## config.mk

```make
export PLATFORM = ihp-sg13g2
export DESIGN_NAME = mem_stage_lsu
export DESIGN_NICKNAME = d
export VERILOG_FILES = /design/src/rtl/mem_stage_lsu.sv
export SDC_FILE = /design/constraint.sdc
export NUM_CORES = 1
export LEC_CHECK = 0
export BUFFER_PORTS_ARGS = -buffer_cell sg13g2_buf_4
export CORE_UTILIZATION = 54
export CTS_CLUSTER_SIZE = 4
export DETAILED_ROUTE_END_ITERATION = 16
export MAX_ROUTING_LAYER = Metal4
export PLACE_DENSITY = 0.88
export RECOVER_POWER = 25
export SKIP_LAST_GASP = 1
export SYNTH_ARGS = -nofsm -noshare
export SYNTH_HDL_FRONTEND = slang
export SYNTH_SLANG_ARGS = --single-unit
```

## constraint.sdc

```tcl
create_clock -name clk -period 4.94 [get_ports clk]
set_input_delay 1.482 -clock clk [delete_from_list [all_inputs] [get_ports clk]]
set_output_delay 1.482 -clock clk [all_outputs]
set_load 0.01 [all_outputs]
```

## src/rtl/mem_stage_lsu.sv

```systemverilog
// rtl/mem_stage_lsu.sv - RV32I memory-stage load/store unit with ready/valid data-memory port
module mem_stage_lsu #(
  parameter int TIMEOUT = 16,
  parameter int CNT_W   = 5
) (
  input  logic        clk,
  input  logic        rst,
  input  logic        ex_valid,
  input  logic [31:0] ex_alu_result,
  input  logic [31:0] ex_store_data,
  input  logic [4:0]  ex_rd,
  input  logic [2:0]  ex_funct3,
  input  logic        ex_mem_read,
  input  logic        ex_mem_write,
  input  logic        ex_reg_write,
  output logic        dmem_req,
  output logic        dmem_we,
  output logic [31:0] dmem_addr,
  output logic [31:0] dmem_wdata,
  output logic [3:0]  dmem_wstrb,
  input  logic        dmem_ready,
  input  logic        dmem_rvalid,
  input  logic [31:0] dmem_rdata,
  output logic [31:0] wb_data_out,
  output logic [4:0]  instruction_rd_out,
  output logic        register_write_enable_out,
  output logic        mem_stall,
  output logic        misaligned_out,
  output logic        bus_error_out
);

  typedef enum logic [1:0] {S_IDLE, S_REQ, S_WAIT, S_DONE} state_t;

  state_t            state_q, state_d;
  logic [CNT_W-1:0]  cnt_q, cnt_d;
  logic [1:0]        addr_lo_q, addr_lo_d;
  logic [2:0]        funct3_q, funct3_d;
  logic [4:0]        rd_q, rd_d;
  logic              reg_write_q, reg_write_d;
  logic              is_load_q, is_load_d;
  logic              err_q, err_d;
  logic [31:0]       rbuf_q, rbuf_d;

  logic              mem_op;
  logic              is_store;
  logic              align_ok;
  logic              size_ok;
  logic              legal;
  logic [31:0]       st_wdata;
  logic [3:0]        st_wstrb;
  logic [7:0]        ld_byte;
  logic [15:0]       ld_half;
  logic [31:0]       ld_data;

  // Classify the EX/MEM instruction and check access size and alignment
  always_comb begin
    mem_op   = ex_valid & (ex_mem_read | ex_mem_write);
    is_store = ex_mem_write;
    case (ex_funct3[1:0])
      2'b00:   align_ok = 1'b1;
      2'b01:   align_ok = ~ex_alu_result[0];
      2'b10:   align_ok = (ex_alu_result[1:0] == 2'b00);
      default: align_ok = 1'b0;
    endcase
    if (is_store) begin
      size_ok = (ex_funct3[2] == 1'b0) && (ex_funct3[1:0] != 2'b11);
    end else begin
      size_ok = (ex_funct3 != 3'b011) && (ex_funct3[2:1] != 2'b11);
    end
    legal = align_ok & size_ok;
  end

  // Replicate store data across the word and place the byte strobes
  always_comb begin
    case (ex_funct3[1:0])
      2'b00: begin
        st_wdata = {4{ex_store_data[7:0]}};
        st_wstrb = 4'b0001 << ex_alu_result[1:0];
      end
      2'b01: begin
        st_wdata = {2{ex_store_data[15:0]}};
        st_wstrb = 4'b0011 << {ex_alu_result[1], 1'b0};
      end
      default: begin
        st_wdata = ex_store_data;
        st_wstrb = 4'b1111;
      end
    endcase
  end

  // Extract and extend the loaded byte/half/word from the captured response
  always_comb begin
    ld_byte = rbuf_q[{addr_lo_q, 3'b000} +: 8];
    ld_half = addr_lo_q[1] ? rbuf_q[31:16] : rbuf_q[15:0];
    case (funct3_q)
      3'b000:  ld_data = {{24{ld_byte[7]}}, ld_byte};
      3'b100:  ld_data = {24'h0, ld_byte};
      3'b001:  ld_data = {{16{ld_half[15]}}, ld_half};
      3'b101:  ld_data = {16'h0, ld_half};
      default: ld_data = rbuf_q;
    endcase
  end

  // Access sequencing: next state, latches and all outputs
  always_comb begin
    state_d     = state_q;
    cnt_d       = cnt_q;
    addr_lo_d   = addr_lo_q;
    funct3_d    = funct3_q;
    rd_d        = rd_q;
    reg_write_d = reg_write_q;
    is_load_d   = is_load_q;
    err_d       = err_q;
    rbuf_d      = rbuf_q;

    dmem_req                  = 1'b0;
    dmem_we                   = 1'b0;
    dmem_addr                 = 32'h0;
    dmem_wdata                = 32'h0;
    dmem_wstrb                = 4'h0;
    wb_data_out               = 32'h0;
    instruction_rd_out        = 5'h0;
    register_write_enable_out = 1'b0;
    mem_stall                 = 1'b0;
    misaligned_out            = 1'b0;
    bus_error_out             = 1'b0;

    case (state_q)
      S_IDLE: begin
        if (ex_valid && !mem_op) begin
          wb_data_out               = ex_alu_result;
          instruction_rd_out        = ex_rd;
          register_write_enable_out = ex_reg_write;
        end else if (mem_op && !legal) begin
          misaligned_out = 1'b1;
        end else if (mem_op) begin
          dmem_req    = 1'b1;
          dmem_we     = is_store;
          dmem_addr   = {ex_alu_result[31:2], 2'b00};
          dmem_wdata  = is_store ? st_wdata : 32'h0;
          dmem_wstrb  = is_store ? st_wstrb : 4'h0;
          mem_stall   = 1'b1;
          addr_lo_d   = ex_alu_result[1:0];
          funct3_d    = ex_funct3;
          rd_d        = ex_rd;
          reg_write_d = ex_reg_write;
          is_load_d   = ~is_store;
          cnt_d       = '0;
          state_d     = dmem_ready ? S_WAIT : S_REQ;
        end
      end
      S_REQ: begin
        // EX/MEM is frozen, so the ex_* inputs still describe this access
        dmem_req   = 1'b1;
        dmem_we    = is_store;
        dmem_addr  = {ex_alu_result[31:2], 2'b00};
        dmem_wdata = is_store ? st_wdata : 32'h0;
        dmem_wstrb = is_store ? st_wstrb : 4'h0;
        mem_stall  = 1'b1;
        if (dmem_ready) begin
          state_d = S_WAIT;
        end
      end
      S_WAIT: begin
        mem_stall = 1'b1;
        cnt_d     = cnt_q + CNT_W'(1);
        if (dmem_rvalid) begin
          rbuf_d  = dmem_rdata;
          cnt_d   = '0;
          state_d = S_DONE;
        end else if (cnt_q == CNT_W'(TIMEOUT - 1)) begin
          err_d   = 1'b1;
          cnt_d   = '0;
          state_d = S_DONE;
        end
      end
      S_DONE: begin
        instruction_rd_out = rd_q;
        if (is_load_q) begin
          wb_data_out               = ld_data;
          register_write_enable_out = reg_write_q & ~err_q;
        end
        bus_error_out = err_q;
        err_d         = 1'b0;
        state_d       = S_IDLE;
      end
      default: state_d = S_IDLE;
    endcase
  end

  // State and latch registers with synchronous active-low reset
  always_ff @(posedge clk) begin
    if (!rst) begin
      state_q     <= S_IDLE;
      cnt_q       <= '0;
      addr_lo_q   <= 2'b00;
      funct3_q    <= 3'b000;
      rd_q        <= 5'h0;
      reg_write_q <= 1'b0;
      is_load_q   <= 1'b0;
      err_q       <= 1'b0;
      rbuf_q      <= 32'h0;
    end else begin
      state_q     <= state_d;
      cnt_q       <= cnt_d;
      addr_lo_q   <= addr_lo_d;
      funct3_q    <= funct3_d;
      rd_q        <= rd_d;
      reg_write_q <= reg_write_d;
      is_load_q   <= is_load_d;
      err_q       <= err_d;
      rbuf_q      <= rbuf_d;
    end
  end

endmodule

```

==> results.toml, run 1 <==
[outcome]
status = "finished, final reports clean"

[cells_and_area]
final_nets = 1005
insertedDiodeCount = 0
area_growth_pct = 43.92
drive_gt1_frac = 0.2592

[floorplan]
die_width_um = 157.2
core_area_mm2 = 0.01429
fp.dieArea_mm2 = 0.02471
tapCellCount = 0
io_pins = 223
chipHeight_um = 157.2
fp-row-count = 31
start_util = 0.5644

[timing]
drv_fanout = 0
timing.hold.ws_ns = 0.2953
setup_viol = 0
fin_skew_ns = 0.004348
fmax_mhz = 228.9
slew_violations = 0
tns_ns = 0
finalCriticalPeriod_ns = 4.369
min_period_over_period = 0.8843
rsz0062_at_grt = "false"
tightest_slew_ns = 0.5106
hold_violations = 0
maxSlewHeadroom = 0.7964

[setup_path]
cpMaxStageDelayCell = "a221oi_1"
path_max_fanout = 8
critPathKind = "in -> out"
crit_chain = "buf_1, buf_1, a221oi_1, or2_1, a21oi_2, buf_1, buf_1, nor3_1, buf_4"
crit_arrival_ns = 2.89
cp_common_cell = "buf_1"
required_ns = 3.46
startpoint_type = "input pin"
max_stage_delay_ns = 0.25
end_kind = "primary output"

[power]
seq_power_share = 0.610
cellPowerDensity_mw_per_mm2 = 82.58
power_leakage_nw = 270.2
switchingPower_mw = 0.1980
swShare = 0.2066
p_comb_frac = 0.216
ir_drop_uv = 1991
power.clock.fraction = 0.175
p_int_mw = 0.7601

[detailed_routing]
dr.pass1.iters = 5
routed_via_density = 5.842
wl_metal4_um = 1556
drcViolationCount = 0
drt-metal2-wl_um = 13290
dr.max_layer_used = "Metal4"
route.metal3.wl_um = 9613
wl_per_cell_um = 27.33
drt-initial-drc-count = 342
ant_nets = 0
vias = 5229
finalWirelength_um = 24460

[placement]
portBuffers = 220
hpwl_um = 21230
place_congestion = 0.6876

[yosys]
synthDistinctLibCells = 32
synth.area.top_cells = "dfrbpq_1 (32%), mux2_1 (13%), and2_1 (8.8%), nand2_1 (5.7%), a21oi_1 (4.5%)"
synth_top_cell_area_share = 0.3160
syn_avg_cell_area_um2 = 13.13
synth_cells = 614
ys_seq_area_frac = 0.3160
syn-cell-area_mm2 = 0.008063
synth_warnings = 1
synth_top_cell_by_area = "dfrbpq_1"
synth-seq-cells = 52

[global_route]
grt_max_degree = 9
antenna_found_initial = 0
grt_pass1_vias = 5116
overflow = 0
grt_pass1_wl_um = 36680
track_usage = 0.1813

[clock_tree]
clk_latency_ns = 0.23
clkTransAtPathRegs_ns = 0.05
htree_levels = 3
cts_tree = "done"
cts_buffers = 9
cts_sinks = 52
cts_buffer_depth = 2
cts_root_buf = "buf_4"
post-cts-setup-buffers = 0
cts_hold_buf = 0
cts_resized = 0

[hold_path]
hold_class = "reg -> reg"

[run]
timing.max_cap.violations = 0
-- per-layer routing --
layer	track usage	vias to the layer above
Metal1	-	2585
Metal3	0.1833	256
Metal5	-	-
Metal2	0.3545	2388
Metal4	0.005327	0
-- layout by cell type (no fill, tap or decap), drive strengths merged, types with 30 or more instances in the layout --
| cell type | count |
|---|---|
| a21oi | 41 |
| and2 | 78 |
| buf | 284 |
| dfrbpq | 52 |
| inv | 54 |
| mux2 | 58 |
| nand2 | 63 |
| nor3 | 34 |
| o21ai | 30 |
| tiehi | 52 |
-- cell type report --
type / count / area [um2]
Clock buffer: 9 / 130.6
Tie cell: 54 / 391.9
Inverter: 50 / 272.2
Multi-Input combinational cell: 451 / 4659
Fill cell: 574 / 2682
Sequential cell: 52 / 2547
Clock inverter: 4 / 21.77
Timing Repair Buffer: 275 / 3582
-- power by group through the flow --
stage	Combinational [mW]	Clock (mW)	Sequential (mW)
3_3_place_gp	0.199	0	0.593
2_1_floorplan	0.0979	0	0.590
4_1_cts	0.205	0.171	0.584
3_5_place_dp	0.205	0	0.593
5_1_grt	0.223	0.184	0.584
6_report	0.207	0.167	0.584
-- flip-flops by register name, indices dropped and copies added (netlist names) --
signal	count
addr_lo_q	2
rbuf_q	32
funct3_q	3
err_q	1
reg_write_q	1
cnt_q	5
is_load_q	1
rd_q	5
state_q	2
-- cells in the mapped netlist, drive strengths merged --
| cell type | n |
|---|---|
| nor2b | 6 |
| and3 | 3 |
| nand2 | 63 |
| and2 | 78 |
| nor4 | 4 |
| nand3 | 19 |
| or2 | 5 |
| o21ai | 30 |
| mux4 | 1 |
| inv | 50 |
| a21o | 9 |
| nor2 | 28 |
| nor3 | 34 |
| dfrbpq | 52 |
| tielo | 1 |
| a22oi | 29 |
| nand4 | 2 |
| a21oi | 41 |
| mux2 | 58 |
| or3 | 3 |
| buf | 59 |
| tiehi | 1 |
| nand3b | 9 |
| nand2b | 27 |
| a221oi | 2 |
-- stage by stage --
stage / utilization / cell area [um2] / std cells / setup WS [ns] / power (mW)
2_1_floorplan: - / 8441 / 666 / 1.138 / 0.6876
3_3_place_gp: 0.8026 / 11470 / 882 / 0.7237 / 0.7914
3_5_place_dp: 0.8026 / 11470 / 882 / 0.6130 / 0.7976
4_1_cts: 0.8133 / 11620 / 895 / 0.6042 / 0.9601
5_1_grt: 0.8123 / 11600 / 895 / 0.4442 / 0.9911
6_report: 0.8123 / 11600 / 895 / 0.5714 / 0.9584
-- path summary, 6_finish.rpt --
check	startpoint	endpoint	slack (ns)	depth (start not counted)
min	cnt_q[4]$_SDFFE_PN0P_	cnt_q[4]$_SDFFE_PN0P_	0.30	2
min reg2reg	cnt_q[4]$_SDFFE_PN0P_	cnt_q[4]$_SDFFE_PN0P_	0.30	2
max reg2reg	state_q[0]$_SDFFE_PN0P_	rbuf_q[1]$_SDFFE_PN0P_	3.24	7
max	ex_funct3[0]	dmem_addr[12]	0.57	9
-- worst max-delay path: cells and delay by family --
family | cells | cell delay (ns)
buffers and inverters | 5 | 0.69
AOI/OAI and AO/OA | 2 | 0.36
and+or+nand+nor | 2 | 0.35
-- logic make-up after synthesis --
logic type | Yosys count | synth area share
flops | 52 | 0.3160
other cells | 2 | 0.001800
simple gates | 281 | 0.3052
mux | 59 | 0.1353
buf+inv | 109 | 0.1044
compound gates | 111 | 0.1374
(Power assumes the default switching activity.)
==> run 2: changes to the inputs <==
- CAP_MARGIN: unset -> 20
- CORE_UTILIZATION: 54 -> 46
- PLACE_DENSITY: 0.88 -> 0.85
- clock period: 4.94 -> 3.94 ns (I/O delays scaled with it)
==> run 2 against run 1 <==
Core utilization decreased by 13 points; largest cell class unchanged; critical path depth decreased by 1; wire length decreased by 1.6%; final cell count increased by 0.34%; critical endpoint is now dmem_addr[30]; sequential share of layout area about the same; largest power group unchanged; non-clock buffer count increased by 3; worst hold slack got worse by 0.0039 ns; register-to-register slack got worse by 0.96 ns; count of clock-buffer cells in the layout unchanged; highest routed layer unchanged.
==> results.toml, run 2 (same netlist as run 1, synthesis figures left out) <==
[cells_and_area]
top_register = "rbuf_q"
layout.cells.non_filler = 898
fin_area_mm2 = 0.01162
final_nets = 1008
most-common-layout-cells = "buf_4 (226), and2_1 (78), nand2_1 (63)"
post-route-util = 0.6851
drive_gt1_frac = 0.2550
largest_register_ffs = 32
layout_commonest_cell = "buf_4"
area_growth_pct = 44.15
insertedDiodeCount = 0
reg_top3 = "rbuf_q: 32 flops, cnt_q: 5 flops, rd_q: 5 flops"

[clock_tree]
cts_sinks = 52
cts_buffer_depth = 2
cts_hold_buf = 0
clk_latency_ns = 0.23
cts_resized = 0
clkTransAtPathRegs_ns = 0.05
cts_root_buf = "buf_4"
cts_buffers = 9
cts_tree = "done"
post-cts-setup-buffers = 0
htree_levels = 3

[setup_path]
critPathKind = "in -> out"
max_stage_delay_ns = 0.29
cpMaxStageDelayCell = "a221oi_1"
r2r_setup_slack_ns = 2.28
crit_chain = "buf_1, a221oi_1, or2_1, a21oi_2, buf_1, buf_1, nor3_1, buf_4"
cp_common_cell = "buf_1"
end_kind = "primary output"
r2r_cells = 7
r2r-end = "rbuf_q[20]$_SDFFE_PN0P_"
path_max_fanout = 8
crit_start = "ex_funct3[0]"
r2r_start = "state_q[0]$_SDFFE_PN0P_"
crit_arrival_ns = 2.54
startpoint_type = "input pin"
required_ns = 2.76
crit_end = "dmem_addr[30]"

[floorplan]
fp.dieArea_mm2 = 0.02802
die_width_um = 167.4
fp-row-count = 34
chipHeight_um = 167.4
tapCellCount = 0
io_pins = 223
start_util = 0.4753
core_area_mm2 = 0.01696

[detailed_routing]
wl_metal4_um = 1075
ant_nets = 0
dr.pass1.iters = 5
drcViolationCount = 0
finalWirelength_um = 24080
route.metal3.wl_um = 11330
routed_via_density = 5.682
drt-initial-drc-count = 340
drt-metal2-wl_um = 11670
vias = 5102
wl_per_cell_um = 26.81

[power]
power_leakage_nw = 425.3
cellPowerDensity_mw_per_mm2 = 103.0
ir_drop_uv = 1655
finalPower_mw = 1.197

[timing]
drv_fanout = 0
setup_viol = 0
finalCriticalPeriod_ns = 3.723
fmax_mhz = 268.6
tightest_slew_ns = 0.4563
min_period_over_period = 0.9448
hold_violations = 0
tns_ns = 0
timing.hold.ws_ns = 0.2914
maxSlewHeadroom = 0.8180
fin_skew_ns = 0.004077
post-route-worst-setup-slack_ns = 0.2173
slew_violations = 0
rsz0062_at_grt = "false"

[global_route]
track_usage = 0.1601
overflow = 0
grt_pass1_vias = 5223
antenna_found_initial = 0
grt_pass1_wl_um = 36960
grt_max_degree = 9

[placement]
numPlacedInstances = 885
hpwl_um = 20960
place_congestion = 0.8069
place_ws_ns = 0.3288
portBuffers = 220
post_dp_cell_area_mm2 = 0.01149

[outcome]
status = "finished, final reports clean"

[hold_path]
hold_class = "reg -> reg"

[run]
timing.max_cap.violations = 0
run 2: cell type report:
type	count	area, um2
repair buffers	278	3600
inverters	50	272.2
clock buffers	9	130.6
flip-flops and latches	52	2547
fillers	843	5342
clock inverters	4	21.77
multi-input cells	451	4659
tie cells	54	391.9
run 2: worst min path at each step:
stage | start | end | slack [ns] | cells past startpoint
detailed placement | cnt_q[4]$_SDFFE_PN0P_ | cnt_q[4]$_SDFFE_PN0P_ | 0.28 | 2
global placement | cnt_q[4]$_SDFFE_PN0P_ | cnt_q[4]$_SDFFE_PN0P_ | 0.27 | 2
finish | cnt_q[4]$_SDFFE_PN0P_ | cnt_q[4]$_SDFFE_PN0P_ | 0.29 | 2
floorplan | cnt_q[4]$_SDFFE_PN0P_ | cnt_q[4]$_SDFFE_PN0P_ | 0.26 | 2
global route | cnt_q[4]$_SDFFE_PN0P_ | cnt_q[4]$_SDFFE_PN0P_ | 0.31 | 2
CTS | cnt_q[4]$_SDFFE_PN0P_ | cnt_q[4]$_SDFFE_PN0P_ | 0.29 | 2
run 2: layer usage:
layer	global-route usage	share of wire
Metal3	0.1840	0.47
Metal2	0.2851	0.48
Metal5	-	0
Metal4	0.003739	0.045
run 2: where the power goes:
group          internal (mW)  switching (mW)
combinational          0.140           0.117
clock                 0.0875           0.119
sequential             0.725         0.00784
total                  0.953           0.243
run 2: critical path, delay by kind of cell:
family | cells | cell delay, ns
buffers and inverters | 4 | 0.57
and+or+nand+nor | 2 | 0.33
AOI/OAI and AO/OA | 2 | 0.45
==> run 3: changes to the inputs <==
- CORE_MARGIN: unset -> 30
- CORE_UTILIZATION: 46 -> 51
- PLACE_DENSITY: 0.85 -> 0.89
- clock period: 3.94 -> 4.2 ns (I/O delays scaled with it)
==> run 3 against run 2 <==
Non-clock buffer count fell by 1; register-to-register slack better by 0.23 ns; design area rose by 0.17%; sequential power is 6.3% lower; final cell count decreased by 0.11%; clock skew grew 0.0029 ns; first-iteration DRC count rose by 14%; die area up 23%; worst setup slack improved by 0.14 ns; worst hold slack better by 0.0010 ns; critical endpoint is now dmem_addr[20]; largest cell class unchanged.
==> results.toml, run 3 (same netlist as run 1, synthesis figures left out) <==
[timing]
fmax_mhz = 260.5
fin_skew_ns = 0.006963
timing.hold.ws_ns = 0.2924
drv_fanout = 0
setup_viol = 0
post-route-worst-setup-slack_ns = 0.3606
finalCriticalPeriod_ns = 3.839
tightest_slew_ns = 0.4929
min_period_over_period = 0.9141
rsz0062_at_grt = "false"
hold_violations = 0
maxSlewHeadroom = 0.8034
slew_violations = 0
tns_ns = 0

[cells_and_area]
final_nets = 1007
area_growth_pct = 44.40
insertedDiodeCount = 0
fill_cells = 688
layout_commonest_cell = "buf_4"
layout.cells.non_filler = 897
largest_register_ffs = 32
top_register = "rbuf_q"
drive_gt1_frac = 0.2598
most-common-layout-cells = "buf_4 (227), and2_1 (78), nand2_1 (63)"
reg_top3 = "rbuf_q: 32 flops, cnt_q: 5 flops, rd_q: 5 flops"

[floorplan]
tapCellCount = 0
start_util = 0.5160
core_area_mm2 = 0.01563
fp.dieArea_mm2 = 0.03450
chipHeight_um = 185.7
io_pins = 223
fp-row-count = 33
die_width_um = 185.7

[power]
cellPowerDensity_mw_per_mm2 = 96.83
switchingPower_mw = 0.2317
p_int_mw = 0.8953
power_leakage_nw = 351.5
p_comb_frac = 0.219
seq_power_share = 0.610
ir_drop_uv = 2355
power.clock.fraction = 0.171
swShare = 0.2055

[global_route]
grt_pass1_wl_um = 38780
track_usage = 0.1411
grt_max_degree = 9
antenna_found_initial = 0
grt_pass1_vias = 5191
overflow = 0

[setup_path]
r2r-end = "rbuf_q[16]$_SDFFE_PN0P_"
end_kind = "primary output"
cpMaxStageDelayCell = "a221oi_1"
cp_common_cell = "buf_1"
startpoint_type = "input pin"
max_stage_delay_ns = 0.24
critPathKind = "in -> out"
crit_arrival_ns = 2.58
r2r_cells = 8
required_ns = 2.94
crit_chain = "buf_1, buf_1, a221oi_1, or2_1, a21oi_2, buf_1, nor3_1, buf_4"
path_max_fanout = 7
r2r_setup_slack_ns = 2.51
r2r_start = "state_q[1]$_SDFFE_PN0P_"

[detailed_routing]
drt-metal2-wl_um = 12450
wl_metal4_um = 1244
vias = 5167
wl_per_cell_um = 30.13
ant_nets = 0
drt-initial-drc-count = 387
finalWirelength_um = 27030
dr.pass1.iters = 5
routed_via_density = 5.760
drcViolationCount = 0
route.metal3.wl_um = 13330

[hold_path]
hold_depth = 2
hold_class = "reg -> reg"
hp-start = "cnt_q[4]$_SDFFE_PN0P_"
hold-path-endpoint = "cnt_q[4]$_SDFFE_PN0P_"

[clock_tree]
cts_sinks = 52
cts_buffers = 9
cts_tree = "done"
clkTransAtPathRegs_ns = 0.05
cts_root_buf = "buf_4"
htree_levels = 3
cts_resized = 0
cts_buffer_depth = 2
clk_latency_ns = 0.24
cts_hold_buf = 0
post-cts-setup-buffers = 0

[placement]
portBuffers = 220
place_ws_ns = 0.4476
place_congestion = 0.7994
numPlacedInstances = 884
hpwl_um = 23520

[outcome]
status = "finished, final reports clean"

[run]
timing.max_cap.violations = 0
-- run 3: stage by stage --
step / instance area [um2] / utilization / power [mW]
floorplan: 8441 / - / 0.8087
global placement: 11510 / 0.7362 / 0.9344
detailed placement: 11510 / 0.7362 / 0.9420
CTS: 11660 / 0.7460 / 1.132
global route: 11640 / 0.7450 / 1.169
finish: 11640 / 0.7450 / 1.127
-- run 3: worst max-delay path, delay by kind of cell --
family / cells / cell delay, ns
AOI/OAI and AO/OA: 2 / 0.41
buffers and inverters: 4 / 0.59
and+or+nand+nor: 2 / 0.32
-- run 3: layout make-up --
class / instances / area (um2) / area share
clock buffer: 9 / 130.6 / 0.01122
sequential: 52 / 2547 / 0.2188
tie: 54 / 391.9 / 0.03366
inverter: 50 / 272.2 / 0.02338
multi-input combinational: 451 / 4659 / 0.4002
timing repair buffer: 277 / 3620 / 0.3109
clock inverter: 4 / 21.77 / 0.001870
-- run 3: power by group through the flow --
stage / logic (mW) / registers (mW) / clock network (mW)
5_1_grt: 0.265 / 0.687 / 0.217
4_1_cts: 0.246 / 0.687 / 0.199
6_report: 0.247 / 0.687 / 0.193
3_3_place_gp: 0.237 / 0.697 / 0
3_5_place_dp: 0.245 / 0.697 / 0
2_1_floorplan: 0.115 / 0.694 / 0
-- run 3: worst max-delay path by stage --
stage | depth (start not counted) | from | endpoint | slack, ns
after floorplan | 8 | ex_funct3[0] | mem_stall | 0.84
after global placement | 8 | ex_funct3[0] | dmem_addr[29] | 0.54
after detailed placement | 8 | ex_funct3[0] | dmem_addr[23] | 0.45
after CTS | 8 | ex_funct3[0] | dmem_addr[23] | 0.44
after global routing | 8 | ex_funct3[0] | dmem_addr[23] | 0.26
final | 8 | ex_funct3[0] | dmem_addr[20] | 0.36
-- run 3: per-layer routing --
layer,vias to the layer above,share of wire,track usage
Metal5,-,0,-
Metal4,0,0.046,0.003504
Metal3,209,0.49,0.1738
Metal2,2360,0.46,0.2369
Metal1,2598,-,-
